<file path="config.mk">
export PLATFORM = ihp-sg13g2
export DESIGN_NAME = alu_sequencer
export DESIGN_NICKNAME = d
export VERILOG_FILES = /design/src/rtl/alu_seq_pkg.sv /design/src/rtl/alu_sequencer.sv
export SDC_FILE = /design/constraint.sdc
export NUM_CORES = 1
export LEC_CHECK = 0
export ABC_AREA = 1
export BUFFER_PORTS_ARGS = -buffer_cell sg13g2_buf_2
export CAP_MARGIN = 20
export CORE_MARGIN = 20
export CORE_UTILIZATION = 55
export DETAILED_ROUTE_END_ITERATION = 7
export PLACE_DENSITY = 0.8
export SLEW_MARGIN = 40
export SYNTH_ARGS = -nofsm -noshare
export SYNTH_HDL_FRONTEND = slang
export SYNTH_SLANG_ARGS = --single-unit
</file>
<file path="constraint.sdc">
create_clock -name clk -period 1.4 [get_ports clk]
set_input_delay 0.21 -clock clk [delete_from_list [all_inputs] [get_ports clk]]
set_output_delay 0.21 -clock clk [all_outputs]
set_load 0.02 [all_outputs]
</file>
<file path="src/rtl/alu_seq_pkg.sv">
`default_nettype none
// ============================================================================
//  Module   : alu_seq_pkg
//  Purpose  : Shared types and constants for the bit-serial ALU sequencer.
//             - state_t      : sequencer FSM states
//             - XLEN_DEFAULT : default operand / result width
//             - FUNC_*       : operation codes understood by the 1-bit ALU
//             - is_slt_func  : true for the compare operations (SLT / SLTU)
//  Revision : 1.0  initial release
// ============================================================================
package alu_seq_pkg;

  localparam int XLEN_DEFAULT = 32;

  typedef enum logic [1:0] {
    IDLE  = 2'd0,
    CLR   = 2'd1,
    SHIFT = 2'd2,
    FIN   = 2'd3
  } state_t;

  // func[3] selects subtraction (inverted B plus injected carry),
  // func[2:1] selects the result class, func[0] refines it.
  localparam logic [3:0] FUNC_ADD  = 4'b0000;
  localparam logic [3:0] FUNC_SUB  = 4'b1000;
  localparam logic [3:0] FUNC_SLT  = 4'b1010;
  localparam logic [3:0] FUNC_SLTU = 4'b1011;
  localparam logic [3:0] FUNC_XOR  = 4'b0100;
  localparam logic [3:0] FUNC_OR   = 4'b0110;
  localparam logic [3:0] FUNC_AND  = 4'b0111;

  function automatic logic is_slt_func(input logic [3:0] f);
    return (f[2:1] == 2'b01);
  endfunction

endpackage : alu_seq_pkg
`default_nettype wire

</file>
<file path="src/rtl/alu_sequencer.sv">
`default_nettype none
// ============================================================================
//  Module   : alu_sequencer
//  Purpose  : Runs one XLEN-bit operation through an external 1-bit ALU,
//             streaming operand bits LSB-first and collecting result bits.
//             IDLE -> CLR (clear ALU carry) -> SHIFT (XLEN cycles) -> FIN.
//  Ports    : clk, rst         clock, synchronous active-high reset
//             start            request; sampled only in IDLE
//             func, op_a, op_b operation and operands, captured with start
//             busy             high in every non-IDLE state
//             done             one-cycle pulse, result valid
//             result           last completed result, held until next one
//             alu_func         latched func to the 1-bit ALU
//             alu_opA/opB      current operand bits (0 outside SHIFT)
//             alu_carry_in     carry injection, first SHIFT cycle only
//             alu_rst          ALU carry clear (rst or CLR state)
//             alu_result       ALU result bit for the current operand bits
//             alu_slt          registered ALU less-than flag
//  Revision : 1.0  initial release
// ============================================================================
module alu_sequencer
  import alu_seq_pkg::*;
#(
  parameter int XLEN = XLEN_DEFAULT
) (
  input  logic            clk,
  input  logic            rst,
  input  logic            start,
  input  logic [3:0]      func,
  input  logic [XLEN-1:0] op_a,
  input  logic [XLEN-1:0] op_b,
  output logic            busy,
  output logic            done,
  output logic [XLEN-1:0] result,
  output logic [3:0]      alu_func,
  output logic            alu_opA,
  output logic            alu_opB,
  output logic            alu_carry_in,
  output logic            alu_rst,
  input  logic            alu_result,
  input  logic            alu_slt
);

  localparam int            CW       = $clog2(XLEN);
  localparam logic [CW-1:0] CNT_LAST = CW'(XLEN - 1);

  state_t          state_q, state_d;
  logic [3:0]      func_q, func_d;
  logic [XLEN-1:0] a_q, a_d;
  logic [XLEN-1:0] b_q, b_d;
  logic [XLEN-1:0] res_q, res_d;
  logic [XLEN-1:0] result_q, result_d;
  logic [CW-1:0]   cnt_q, cnt_d;
  logic            done_q, done_d;

  always_comb begin
    state_d  = state_q;
    func_d   = func_q;
    a_d      = a_q;
    b_d      = b_q;
    res_d    = res_q;
    result_d = result_q;
    cnt_d    = cnt_q;
    done_d   = 1'b0;

    case (state_q)
      IDLE: begin
        if (start) begin
          state_d = CLR;
          func_d  = func;
          a_d     = op_a;
          b_d     = op_b;
          cnt_d   = '0;
        end
      end
      CLR: begin
        state_d = SHIFT;
      end
      SHIFT: begin
        a_d   = a_q >> 1;
        b_d   = b_q >> 1;
        res_d = {alu_result, res_q[XLEN-1:1]};
        cnt_d = cnt_q + 1'b1;
        if (cnt_q == CNT_LAST) begin
          state_d = FIN;
        end
      end
      FIN: begin
        // The compare flag was registered by the ALU on the last SHIFT edge.
        if (is_slt_func(func_q)) begin
          res_d    = {{(XLEN-1){1'b0}}, alu_slt};
          result_d = {{(XLEN-1){1'b0}}, alu_slt};
        end else begin
          result_d = res_q;
        end
        done_d  = 1'b1;
        state_d = IDLE;
      end
      default: begin
        state_d = IDLE;
      end
    endcase
  end

  always_ff @(posedge clk) begin
    if (rst) begin
      state_q  <= IDLE;
      func_q   <= '0;
      a_q      <= '0;
      b_q      <= '0;
      res_q    <= '0;
      result_q <= '0;
      cnt_q    <= '0;
      done_q   <= 1'b0;
    end else begin
      state_q  <= state_d;
      func_q   <= func_d;
      a_q      <= a_d;
      b_q      <= b_d;
      res_q    <= res_d;
      result_q <= result_d;
      cnt_q    <= cnt_d;
      done_q   <= done_d;
    end
  end

  // result_q only moves on the FIN edge, so the visible result stays stable
  // while the shift register assembles the next one.
  assign busy         = (state_q != IDLE);
  assign done         = done_q;
  assign result       = result_q;
  assign alu_func     = func_q;
  assign alu_opA      = (state_q == SHIFT) ? a_q[0] : 1'b0;
  assign alu_opB      = (state_q == SHIFT) ? b_q[0] : 1'b0;
  assign alu_carry_in = (state_q == SHIFT) && (cnt_q == '0) && func_q[3];
  assign alu_rst      = rst | (state_q == CLR);

endmodule : alu_sequencer
`default_nettype wire

</file>
# Word-level counts from Yosys, hierarchy flattened
# Cells that the tools add are included.
# totals
output_inout_bits	42
wordCells	41
inputBits	73
regBits	140
# classes
bitwise_logic	1
addsub	1
reduce_logical	10
mux	14
n_eq_ne	7
# ops
operator	n
32-bit case mux with 2 select lines	3
32-bit two-way mux	3
5-bit case mux with 2 select lines	1
2-bit case mux with 4 select lines	1
2-bit AND reduction	3
2-bit nonzero test	3
5-bit by 1-bit adder with 5-bit output, second input constant	1
5-bit == test, second input constant	1
5-bit zero test	1
5-bit two-way mux	1
2-bit by 1-bit == test with 1-bit output, second input constant	2
2-bit == test, second input constant	2
2-bit two-way mux	2
2-bit inequality test, second input constant	2
1-bit two-way mux	3
1-bit logical AND	2
2-bit zero test	1
1-bit OR	1

# Depth between registers and ports, before layout
# Gate-level depths: netlist (run 1).
# logic_depth
ltp_word	3
ltp_mapped	10

# Worst setup path after synthesis (run 1)
# OpenSTA, ideal clock, no wires.
# synth_timing
path_kind	flip-flop to output port
startpoint	register state_q[1]
endpoint	output port alu_carry_in
path_slack_ps	312
path_stages_with_launch	9
t_arrival_ps	878
cell_sequence	dfrbpq_1 -> buf_8 -> inv_4 -> nor2_2 -> buf_8 -> inv_8 -> nor2_1 -> inv_1 -> nor4_1
# synth_via
elab_chain_len	3
# synth_lines
item	line	text
start, declared	alu_sequencer.sv:47	state_t state_q, state_d;
start signal, assigned	alu_sequencer.sv:116	state_q <= state_d;
2-bit == test	alu_sequencer.sv:135	assign alu_carry_in = (state_q == SHIFT) && (cnt_q == '0) && func_q[3];
1-bit logical AND (2 in a row)	alu_sequencer.sv:135	
end, declared	alu_sequencer.sv:38	output logic alu_carry_in,
# Every way passes these cells.

# Worst setup path in the final report (run 1)
# Ends and elaborated chain as after synthesis.

==> summary.md, run 1 <==
| Metric | Value |
|---|---|
| Setup-failing EPs final | 0 |
| Lkg Pwr | 442 nW |
| Final period util | 94.7% |
| IO Pins | 115 |
| Worst VDD drop | 9830 µV |
| Pwr/cell area | 725 nW/µm² |
| Port Buffers | 114 |
| Initial Utilization | 56.6% |
| # diodes | 0 |
| Library cells used by synthesis | 23 |
| Routed len/inst | 21.0 µm |
| Register area share after synthesis | 57.3% |
| Relative slew margins | 92.0% |
| Via count | 5,616 |
| Min-delay worst type | in2reg |
| Total grt overflow | 0 |
| Via density | 5.33 |
| Largest fanout on the critical path | 4 |
| DR iter-0 viols | 206 |
| Max-fanout violation count | 1 |
| Syn Inst Count | 695 |
| RePlAce Congestion | 0.532 |
| Max cap viols | 0 |
| Failing checks | max-fanout violations |
| Synth warn | 1 |
| CP Class | reg2out |
| Share of layout cells above drive strength 1 | 18.8% |
| Vert. Die Dim | 188 µm |
| Critical Path RT | 1.19 ns |
| Nets | 1,117 |
| Mapped cell area | 12,000 µm² |
| Worst slew pin tran | 0.200 ns |
| HPWL after detailed placement | 16,800 µm |
| Die area | 35,200 µm² |
| Final cell count without fillers | 1,054 |
| Top achievable clock speed | 0.754 GHz |
| Sum Neg Setup Slack | 0 ns |
| Tap cell count | 0 |
| DRT antenna net count | 0 |
| Max clock buf depth | 3 |
| Final Skew | 0.00519 ns |
| Fin. max-slew vios | 0 |
| DRT Pass-1 Iters | 4 |
| Worst skew pair latency | 0.37 ns |
| Synth Register Bits | 140 |
| Dpl cells | 987 |
| Core area | 21,200 µm² |
| Drt drc | 0 |
| Largest net degree at the start of global routing | 17 |
| Final Hold Fails | 0 |
| Post-layout util | 74.4% |
| Critical Path End Type | output pin |
| Synth Area per Inst | 17.2 µm² |
| Vias in the first global route | 5,911 |
| H-tree depth | 5 |
| Rows | 38 |
| GRT Overall Usage | 8.69% |
| Unrepaired setup endpoints after global routing | true |
| Arrival time of the worst setup path | 1.12 ns |
| Clk root buf | buf_8 |
| Num Clock Sinks | 140 |
| CTS tree | done |
| Clock transition at path regs | 0.03 ns |
| Num CTS Buffers | 49 |
| Outcome | complete, but fails checks |
| Initial antenna violation count | 0 |
| Fin crit period | 1.33 ns |
| Crit start category | flip-flop |
| Area Overhead vs Synth | 31.5% |
| Final WL | 22,100 µm |
| First-pass GRT wire length | 36,200 µm |
| Die Span X | 188 µm |
-- routing by layer --
metal	wire length, µm	track usage, %	up-vias	share of wire [%]
Metal5	9	0	-	0.041
Metal2	12500	22.5	2458	56
Metal1	-	-	3098	-
Metal4	327	0.252	2	1.5
Metal3	9290	13.1	58	42
-- cell type report --
| class | instances | area, µm² |
|---|---|---|
| Clock inverter | 12 | 65.3 |
| Fill cell | 966 | 5410 |
| Tie cell | 140 | 1020 |
| Inverter | 31 | 198 |
| Multi-Input combinational cell | 465 | 4240 |
| Sequential cell | 140 | 6860 |
| Clock buffer | 49 | 1500 |
| Timing Repair Buffer | 217 | 1860 |
-- flip-flops by register name, summed over array words and instances, names as in the netlist --
signal,count
result,32
state_q,2
done,1
b_q,32
res_q,32
alu_func,4
a_q,32
cnt_q,5
-- repair_timing --
item                                    in CTS  in global routing
endpoints found under the setup margin       1                  3
resized for setup                            3                  2
pin swaps                                    2                  3
hold buffers                                 2                  0
setup buffers                                3                  1
hold endpoints to repair                     2                  0
-- cell families (layout without fill, tap and decap cells) --
group           after synthesis  after routing  share of synthesized area (%)
compound gates              302            302                           23.8
simple gates                163            163                           11.5
other cells                   1            140                         0.0606
buf+inv                      89            309                           7.38
flops                       140            140                           57.3
-- placed cells by master, fill, tap and decap left out, drive strengths merged --
cell type,synthesis,routed
buf,58,264
a21oi,195,195
tiehi,1,140
dfrbpq,140,140
o21ai,77,77
nor2b,67,67
inv,31,43
nand2,39,39
a22oi,30,30
nand3,26,26
nor2,26,26
nor3,2,2
dlygate4sd3,0,2
nor4,1,1
nand2b,1,1
nand3b,1,1
-- where the power goes --
group          switching, W  internal [W]
combinational      0.000473      0.000301
sequential        0.0000852       0.00572
clock               0.00143       0.00341
total               0.00199       0.00943
-- through the flow --
| stage | area (µm²) | hold slack (ns) | power [W] | worst slack (ns) |
|---|---|---|---|---|
| after floorplan | 13000 | 0.276 | 0.00640 | 0.312 |
| after detailed placement | 14100 | 0.289 | 0.00660 | 0.177 |
| final | 15800 | 0.0547 | 0.0114 | 0.0742 |
| after global placement | 14100 | 0.278 | 0.00658 | 0.225 |
| after global routing | 15800 | 0.0395 | 0.0118 | -0.00732 |
| after CTS | 15700 | 0.0453 | 0.0115 | 0.0107 |
-- worst max-delay path, stage by stage, from the launching register on --
cell and delay, ns:
dfrbpq_2 0.19, inv_4 0.03, nor2_2 0.11, inv_8 0.04, nor2_2 0.07, inv_2 0.04
nor4_2 0.12, buf_2 0.14
-- cell usage after synthesis --
master    count  area share [%]
nor2_2        3            0.27
nand2b_1      1           0.076
nor2_1       23             1.4
a21oi_2      10             1.2
dfrbpq_1    140              57
buf_2        21             1.6
inv_1        26             1.2
nor4_1        1           0.091
nand3b_1      1            0.11
nand2_2       1           0.091
nand2_1      38             2.3
buf_1        23             1.4
o21ai_1      77             5.8
tiehi         1           0.061
inv_4         2            0.18
inv_8         1            0.15
buf_8        14             2.8
inv_2         2            0.12
a21oi_1     185              14
a22oi_1      30             2.7
nand3_1      26             2.0
nor2b_1      67             5.1
nor3_1        2            0.15
-- final timing paths --
path | startpoint | end | slack [ns] | cells past startpoint
worst max-delay path | state_q[1] | alu_carry_in | 0.07 | 7
worst min-delay path | op_b[31] | b_q[31] | 0.05 | 3
worst max register to register | state_q[1] | a_q[16] | 0.14 | 9
worst min register to register | result[11] | result[11] | 0.29 | 2
(Power assumes the default switching activity.)
==> inputs of run 2 (changes only) <==
--- a/config.mk
+++ b/config.mk
@@ -12,6 +12,7 @@
 export CORE_UTILIZATION = 55
 export DETAILED_ROUTE_END_ITERATION = 7
 export PLACE_DENSITY = 0.8
+export RECOVER_POWER = 25
 export SLEW_MARGIN = 40
 export SYNTH_ARGS = -nofsm -noshare
 export SYNTH_HDL_FRONTEND = slang
==> run 2 against run 1 <==
- the run still ends with max-fanout violations unresolved
- global-route usage did not move
- non-clock buffer count did not move
- largest cell class unchanged
- register-to-register slack barely moved
- utilization barely moved
- first-iteration DRC count fell by 2.4%
- critical path depth did not move
- sequential share of layout area barely moved
- cell count did not move
- largest power group unchanged
==> summary.md, run 2 (synthesized netlist as in run 1, its figures left out) <==
| Metric | Value |
|---|---|
| Via count | 5,614 (-0.036%) |
| Fin Hold WS | 0.0547 ns (-0.0000647 ns) |
| R2R depth | 9 (unchanged) |
| Unrepaired setup endpoints after global routing | true |
| Failing checks | max-fanout violations |
| Arrival time of the worst setup path | 1.12 ns (about the same) |
| Hold depth | 3 (unchanged) |
| Sum Neg Setup Slack | 0 ns (unchanged) |
| Via density | 5.33 (about the same) |
| Max clock buf depth | 3 (unchanged) |
| Commonest cells after routing, fill and taps aside | a21oi_1, tiehi, dfrbpq_1 |
| GR Util Metal3 | 13.1% (unchanged) |
| Total grt overflow | 0 (unchanged) |
| Clk root buf | buf_8 |
| Area Overhead vs Synth | 31.4% (about the same) |
| Worst slew pin tran | 0.372 ns (+0.172 ns) |
| Max-fanout violation count | 1 (unchanged) |
| Outcome | complete, but fails checks |
| Vias in the first global route | 5,911 (unchanged) |
| Top delay family on crit path | simple AND/OR/NAND/NOR gates |
| Max cap viols | 0 (unchanged) |
| R2r setup slk | 0.14 ns (about the same) |
| FF-to-FF Start | state_q[1] |
| DRT Pass-1 Iters | 4 (unchanged) |
| Worst Hold Path EP | b_q[31] |
| Vert. Die Dim | 188 µm (unchanged) |
| GR Layer Usage Metal2 | 22.5% (unchanged) |
| Fin. max-slew vios | 0 (unchanged) |
| Crit start category | flip-flop |
| Largest fanout on the critical path | 4 (unchanged) |
| Num CTS Buffers | 49 (unchanged) |
| Relative slew margins | 85.2% (-6.9 points) |
| Tap cell count | 0 (unchanged) |
| IO Pins | 115 (unchanged) |
| Fin crit period | 1.33 ns (-0.0000407 ns) |
| Die Span X | 188 µm (unchanged) |
| Critical Path End Type | output pin |
| Port Buffers | 114 (unchanged) |
| Routed len/inst | 21.0 µm (unchanged) |
| Num Clock Sinks | 140 (unchanged) |
| DRT antenna net count | 0 (unchanged) |
| Overall power | 0.0114 W (about the same) |
| Share of layout cells above drive strength 1 | 18.5% (-0.28 points) |
| Buf/Inv on CP | 4 (unchanged) |
| Reg2reg end | a_q[16] |
| Rows | 38 (unchanged) |
| Slowest stage cell on the critical path | dfrbpq_2 |
| Drt drc | 0 (unchanged) |
| Die area | 35,200 µm² (unchanged) |
| GRT Overall Usage | 8.69% (unchanged) |
| Final Hold Fails | 0 (unchanged) |
| Worst VDD drop | 9830 µV (about the same) |
| Critical path's largest stage delay | 0.19 ns (about the same) |
| CP dominant cell by count | nor2_2 |
| Critical Path RT | 1.19 ns (about the same) |
| DR iter-0 viols | 201 (-2.4%) |
| Largest net degree at the start of global routing | 17 (unchanged) |
| Min-delay src | op_b[31] |
| Metal4 usage | 0.252% (unchanged) |
| Nets | 1,117 (unchanged) |
| Initial Utilization | 56.6% (unchanged) |
| Most common cell after layout, fill and taps aside | a21oi_1 |
| Final period util | 94.7% (about the same) |
| Pwr/cell area | 725 nW/µm² (about the same) |
| CP Cell Sequence | inv_4 -> nor2_2 -> inv_8 -> nor2_2 -> inv_2 -> nor4_2 -> buf_2 |
| Min-delay worst type | in2reg |
| # diodes | 0 (unchanged) |
| RePlAce Congestion | 0.532 (unchanged) |
| HPWL after detailed placement | 16,800 µm (unchanged) |
| Worst skew pair latency | 0.37 ns (about the same) |
| Setup-failing EPs final | 0 (unchanged) |
| Final Skew | 0.00519 ns (+0.00000197 ns) |
| Lkg Pwr | 442 nW (about the same) |
| Core area | 21,200 µm² (unchanged) |
| Clock transition at path regs | 0.03 ns (about the same) |
| CTS tree | done |
| Top achievable clock speed | 0.754 GHz (about the same) |
| First-pass GRT wire length | 36,200 µm (unchanged) |
| Busiest layer in global routing | Metal2 |
| Initial antenna violation count | 0 (unchanged) |
| CP Class | reg2out |
| Final WL | 22,100 µm (unchanged) |
| H-tree depth | 5 (unchanged) |
==> run 2: changes by cell type in the layout (fill, tap and decap cells not counted) <==
cell    before  now
buf_1       90   92
buf_2      122  120
nor2_1      22   23
nor2_2       4    3
==> run 2: cell type report <==
class | instances | area, µm²
inverter | 31 | 198
clock buffer | 49 | 1500
fill | 969 | 5420
tie | 140 | 1020
multi-input combinational | 465 | 4240
sequential | 140 | 6860
clock inverter | 12 | 65.3
timing repair buffer | 217 | 1860
==> run 2: timing repair <==
action	CTS	global route
resized for setup	3	2
setup endpoints to repair	1	3
hold endpoints to repair	2	0
setup buffers	3	1
pin swaps	2	3
hold buffers	2	0
==> run 2: routing by layer <==
| layer | share of wire, % | wire length (µm) |
|---|---|---|
| Metal2 | 56 | 12500 |
| Metal3 | 42 | 9300 |
| Metal4 | 1.5 | 321 |
| Metal5 | 0.041 | 9 |
==> run 2: worst max-delay path by stage <==
stage,startpoint,end,depth (start not counted)
floorplan,state_q[1],alu_carry_in,8
global placement,state_q[1],a_q[14],8
detailed placement,state_q[1],a_q[26],8
CTS,state_q[1],alu_carry_in,7
global route,state_q[1],alu_carry_in,7
finish,state_q[1],alu_carry_in,7
==> run 2: tightest hold or removal path, delay by kind of cell <==
family,cells,cell delay [ns]
AO/OA/AOI/OAI,1,0.08
AND/OR/NAND/NOR,1,0.04
buffers and inverters,1,0.06
==> run 2: stage by stage <==
stage          cells  utilization (%)  setup slack (ns)  area [µm²]
2_1_floorplan    834                -             0.312       13000
3_3_place_gp     987             66.6             0.225       14100
3_5_place_dp     987             66.6             0.177       14100
4_1_cts         1053             74.4            0.0107       15700
5_1_grt         1054             74.4          -0.00732       15700
6_report        1054             74.4            0.0742       15700
==> run 2: where the power goes <==
| part | internal [W] | switching [W] |
|---|---|---|
| Sequential | 0.00572 | 0.0000851 |
| Combinational | 0.000301 | 0.000473 |
| Clock | 0.00341 | 0.00143 |
==> inputs of run 3 (changes only) <==
--- a/config.mk
+++ b/config.mk
@@ -5,13 +5,12 @@
 export SDC_FILE = /design/constraint.sdc
 export NUM_CORES = 1
 export LEC_CHECK = 0
-export ABC_AREA = 1
 export BUFFER_PORTS_ARGS = -buffer_cell sg13g2_buf_2
 export CAP_MARGIN = 20
 export CORE_MARGIN = 20
-export CORE_UTILIZATION = 55
+export CORE_UTILIZATION = 45
 export DETAILED_ROUTE_END_ITERATION = 7
-export PLACE_DENSITY = 0.8
+export PLACE_DENSITY = 0.67
 export RECOVER_POWER = 25
 export SLEW_MARGIN = 40
 export SYNTH_ARGS = -nofsm -noshare
==> run 3 against run 2 <==
- the run still ends with max-fanout violations unresolved
- sequential cell count unchanged
- die area increased by 26%
- cell count increased by 2.0%
- setup slack improved by 0.046 ns
- non-clock buffer count increased by 5
- global-route usage decreased by 0.91 points
- sequential power decreased by 0.9%
- sequential share of layout area decreased by 2.1 points
- worst hold slack got worse by 0.043 ns
- first-iteration DRC count increased by 32%
- synthesized cell count increased by 4.5%
- critical path type unchanged
- utilization decreased by 16 points
==> summary.md, run 3 <==
| Metric | Value |
|---|---|
| Syn Inst Count | 726 (+4.5%) |
| Outcome | complete, but fails checks |
| Min-delay src | rst |
| Initial Utilization | 46.2% (-10 points) |
| Max clock buf depth | 3 (unchanged) |
| Area after DPL | 15,000 µm² (+6.5%) |
| Vias in the first global route | 6,256 (+5.8%) |
| Clock transition at path regs | 0.03 ns (about the same) |
| Tap cell count | 0 (unchanged) |
| CTS tree | done |
| Largest net degree at the start of global routing | 17 (unchanged) |
| Rows | 44 (+16%) |
| Core area | 28,300 µm² (+34%) |
| Register area share after synthesis | 52.6% (-4.7 points) |
| Count leader, synth | dfrbpq_1 |
| Num CTS Buffers | 49 (unchanged) |
| Critical path's largest stage delay | 0.26 ns (+0.07 ns) |
| Lkg Pwr | 815 nW (+84%) |
| First-pass GRT wire length | 40,300 µm (+11%) |
| Port Buffers | 114 (unchanged) |
| RePlAce Congestion | 0.511 (-3.9%) |
| CP Cell Sequence | buf_1 -> a21o_1 -> buf_2 |
| R2r setup slk | 0.20 ns (+0.06 ns) |
| Worst Hold Path EP | result[1] |
| Sum Neg Setup Slack | 0 ns (unchanged) |
| HPWL after detailed placement | 19,100 µm (+14%) |
| Clk root buf | buf_8 |
| Crit. Startpoint | state_q[0] |
| Final Skew | 0.00906 ns (+0.00387 ns) |
| Via count | 5,884 (+4.8%) |
| Primary FF master, synth | dfrbpq_1 |
| Max cap viols | 0 (unchanged) |
| Share of layout cells above drive strength 1 | 15.0% (-3.5 points) |
| Final Hold Fails | 0 (unchanged) |
| Mapped cell area | 13,100 µm² (+9.0%) |
| Worst skew pair latency | 0.37 ns (about the same) |
| Dpl cells | 1,013 (+2.6%) |
| FF-to-FF Start | state_q[0] |
| Worst slew pin tran | 0.309 ns (-0.0630 ns) |
| Reg2reg end | b_q[17] |
| DR iter-0 viols | 266 (+32%) |
| Arrival time of the worst setup path | 1.07 ns (-0.05 ns) |
| CP Class | reg2out |
| Via density | 5.47 (+2.8%) |
| Die Span X | 210 µm (+12%) |
| Synth Register Bits | 140 (unchanged) |
| R2R depth | 5 (-4) |
| Area Overhead vs Synth | 26.8% |
| DRT Pass-1 Iters | 4 (unchanged) |
| Final WL | 25,400 µm (+15%) |
| Cell area after layout | 16,500 µm² (+5.1%) |
| Routed len/inst | 23.6 µm (+13%) |
| Post-layout util | 58.6% (-16 points) |
| Synth Area per Inst | 18.0 µm² (+4.3%) |
| Pwr/cell area | 698 nW/µm² (-3.8%) |
| Fin. max-slew vios | 0 (unchanged) |
| Setup-failing EPs final | 0 (unchanged) |
| Hold depth | 2 (-1) |
| Overall power | 0.0115 W (+1.1%) |
| Min-delay worst type | in2reg |
| Synth warn | 1 (unchanged) |
| Crit start category | flip-flop |
| Nets | 1,138 (+1.9%) |
| # diodes | 0 (unchanged) |
| Unrepaired setup endpoints after global routing | false |
| Slowest stage cell on the critical path | dfrbpq_1 |
| Drt drc | 0 (unchanged) |
| GRT Overall Usage | 7.77% (-0.91 points) |
| Share of the synthesized area in the top cell type | 52.6% (-4.7 points) |
| Post-CTS setup buffer count | 0 (-3) |
| Total grt overflow | 0 (unchanged) |
| Final cell count without fillers | 1,075 (+2.0%) |
| Vert. Die Dim | 210 µm (+12%) |
| Final period util | 91.4% (-3.3 points) |
| Commonest cells after routing, fill and taps aside | tiehi, dfrbpq_1, nor3_1 |
| Failing checks | max-fanout violations |
| Most common cell after layout, fill and taps aside | tiehi |
| Synth top cells by count | dfrbpq_1, nor3_1, a21oi_1 |
| Area leader, netlist | dfrbpq_1 |
| Critical Path RT | 1.19 ns (about the same) |
| Library cells used by synthesis | 31 (+35%) |
| Max-fanout violation count | 1 (unchanged) |
| DRT antenna net count | 0 (unchanged) |
| Worst VDD drop | 8950 µV (-8.9%) |
| IO Pins | 115 (unchanged) |
| Relative slew margins | 87.7% (+2.5 points) |
| Top achievable clock speed | 0.781 GHz (+3.6%) |
| Num Clock Sinks | 140 (unchanged) |
| Largest fanout on the critical path | 7 (+3) |
| Synth top area cells | dfrbpq_1, mux2_1, nor3_1 |
| Critical Path End Type | output pin |
| Fin crit period | 1.28 ns (-0.0458 ns) |
| Initial antenna violation count | 0 (unchanged) |
| Die area | 44,200 µm² (+26%) |
| H-tree depth | 5 (unchanged) |
## run 3: changes by cell type in the layout (fill, tap and decap cells not counted), moves of 23 or more
| cell | change |
|---|---|
| a21oi_1 | -108 |
| a22oi_1 | -27 |
| buf_1 | +23 |
| mux2_1 | +63 |
| nand2b_1 | +33 |
| nand3b_1 | +33 |
| nor2b_1 | -60 |
| nor3_1 | +123 |
## run 3: final cells by class
cell class / instances / area [µm²]
multi-input combinational: 478 / 5020
timing repair buffer: 222 / 1890
clock inverter: 12 / 65.3
inverter: 34 / 191
tie: 140 / 1020
sequential: 140 / 6860
fill: 1598 / 11700
clock buffer: 49 / 1500
## run 3: cell families after synthesis
| family | count (synthesis) | synth area share, % |
|---|---|---|
| and+or+nand+nor | 262 | 18.8 |
| AOI/OAI and AO/OA | 153 | 10.9 |
| DFF | 140 | 52.6 |
| buffers and inverters | 107 | 8.97 |
| muxes | 63 | 8.76 |
| other | 1 | 0.0556 |
## run 3: stage by stage
step	hold slack, ns	setup slack [ns]
global route	0.00230	0.0250
detailed placement	0.276	0.180
global placement	0.271	0.212
finish	0.0117	0.120
floorplan	0.269	0.351
CTS	0.00303	0.0281
## run 3: metal layers
layer   global-route usage (%)  wire, µm  vias up
Metal5                       0         0        -
Metal4                 0.00997       437        0
Metal3                    12.5     11400       81
Metal2                    19.4     13500     2613
Metal1                       -         -     3190
## run 3: worst max path at each step
| stage | slack (ns) | to | depth (start not counted) |
|---|---|---|---|
| floorplan | 0.35 | alu_carry_in | 6 |
| global placement | 0.21 | b_q[28] | 6 |
| detailed placement | 0.18 | b_q[24] | 6 |
| CTS | 0.03 | alu_opA | 4 |
| global route | 0.02 | alu_rst | 3 |
| finish | 0.12 | alu_rst | 3 |
## run 3: power by group
part | total [W] | internal (W) | switching, W
registers | 0.00576 | 0.00569 | 0.0000776
clock network | 0.00488 | 0.00341 | 0.00147
logic | 0.000902 | 0.000423 | 0.000479
## run 3: worst max-delay path, delay by kind of cell (launching register included)
family	cells	cell delay [ns]
compound gates	1	0.16
flops	1	0.26
buf+inv	2	0.28
## run 3: repair_timing
action	CTS	global route
hold endpoints to repair	1	0
gates cloned	0	0
gates resized for setup	2	2
setup endpoints to repair	2	3
hold buffers	1	0
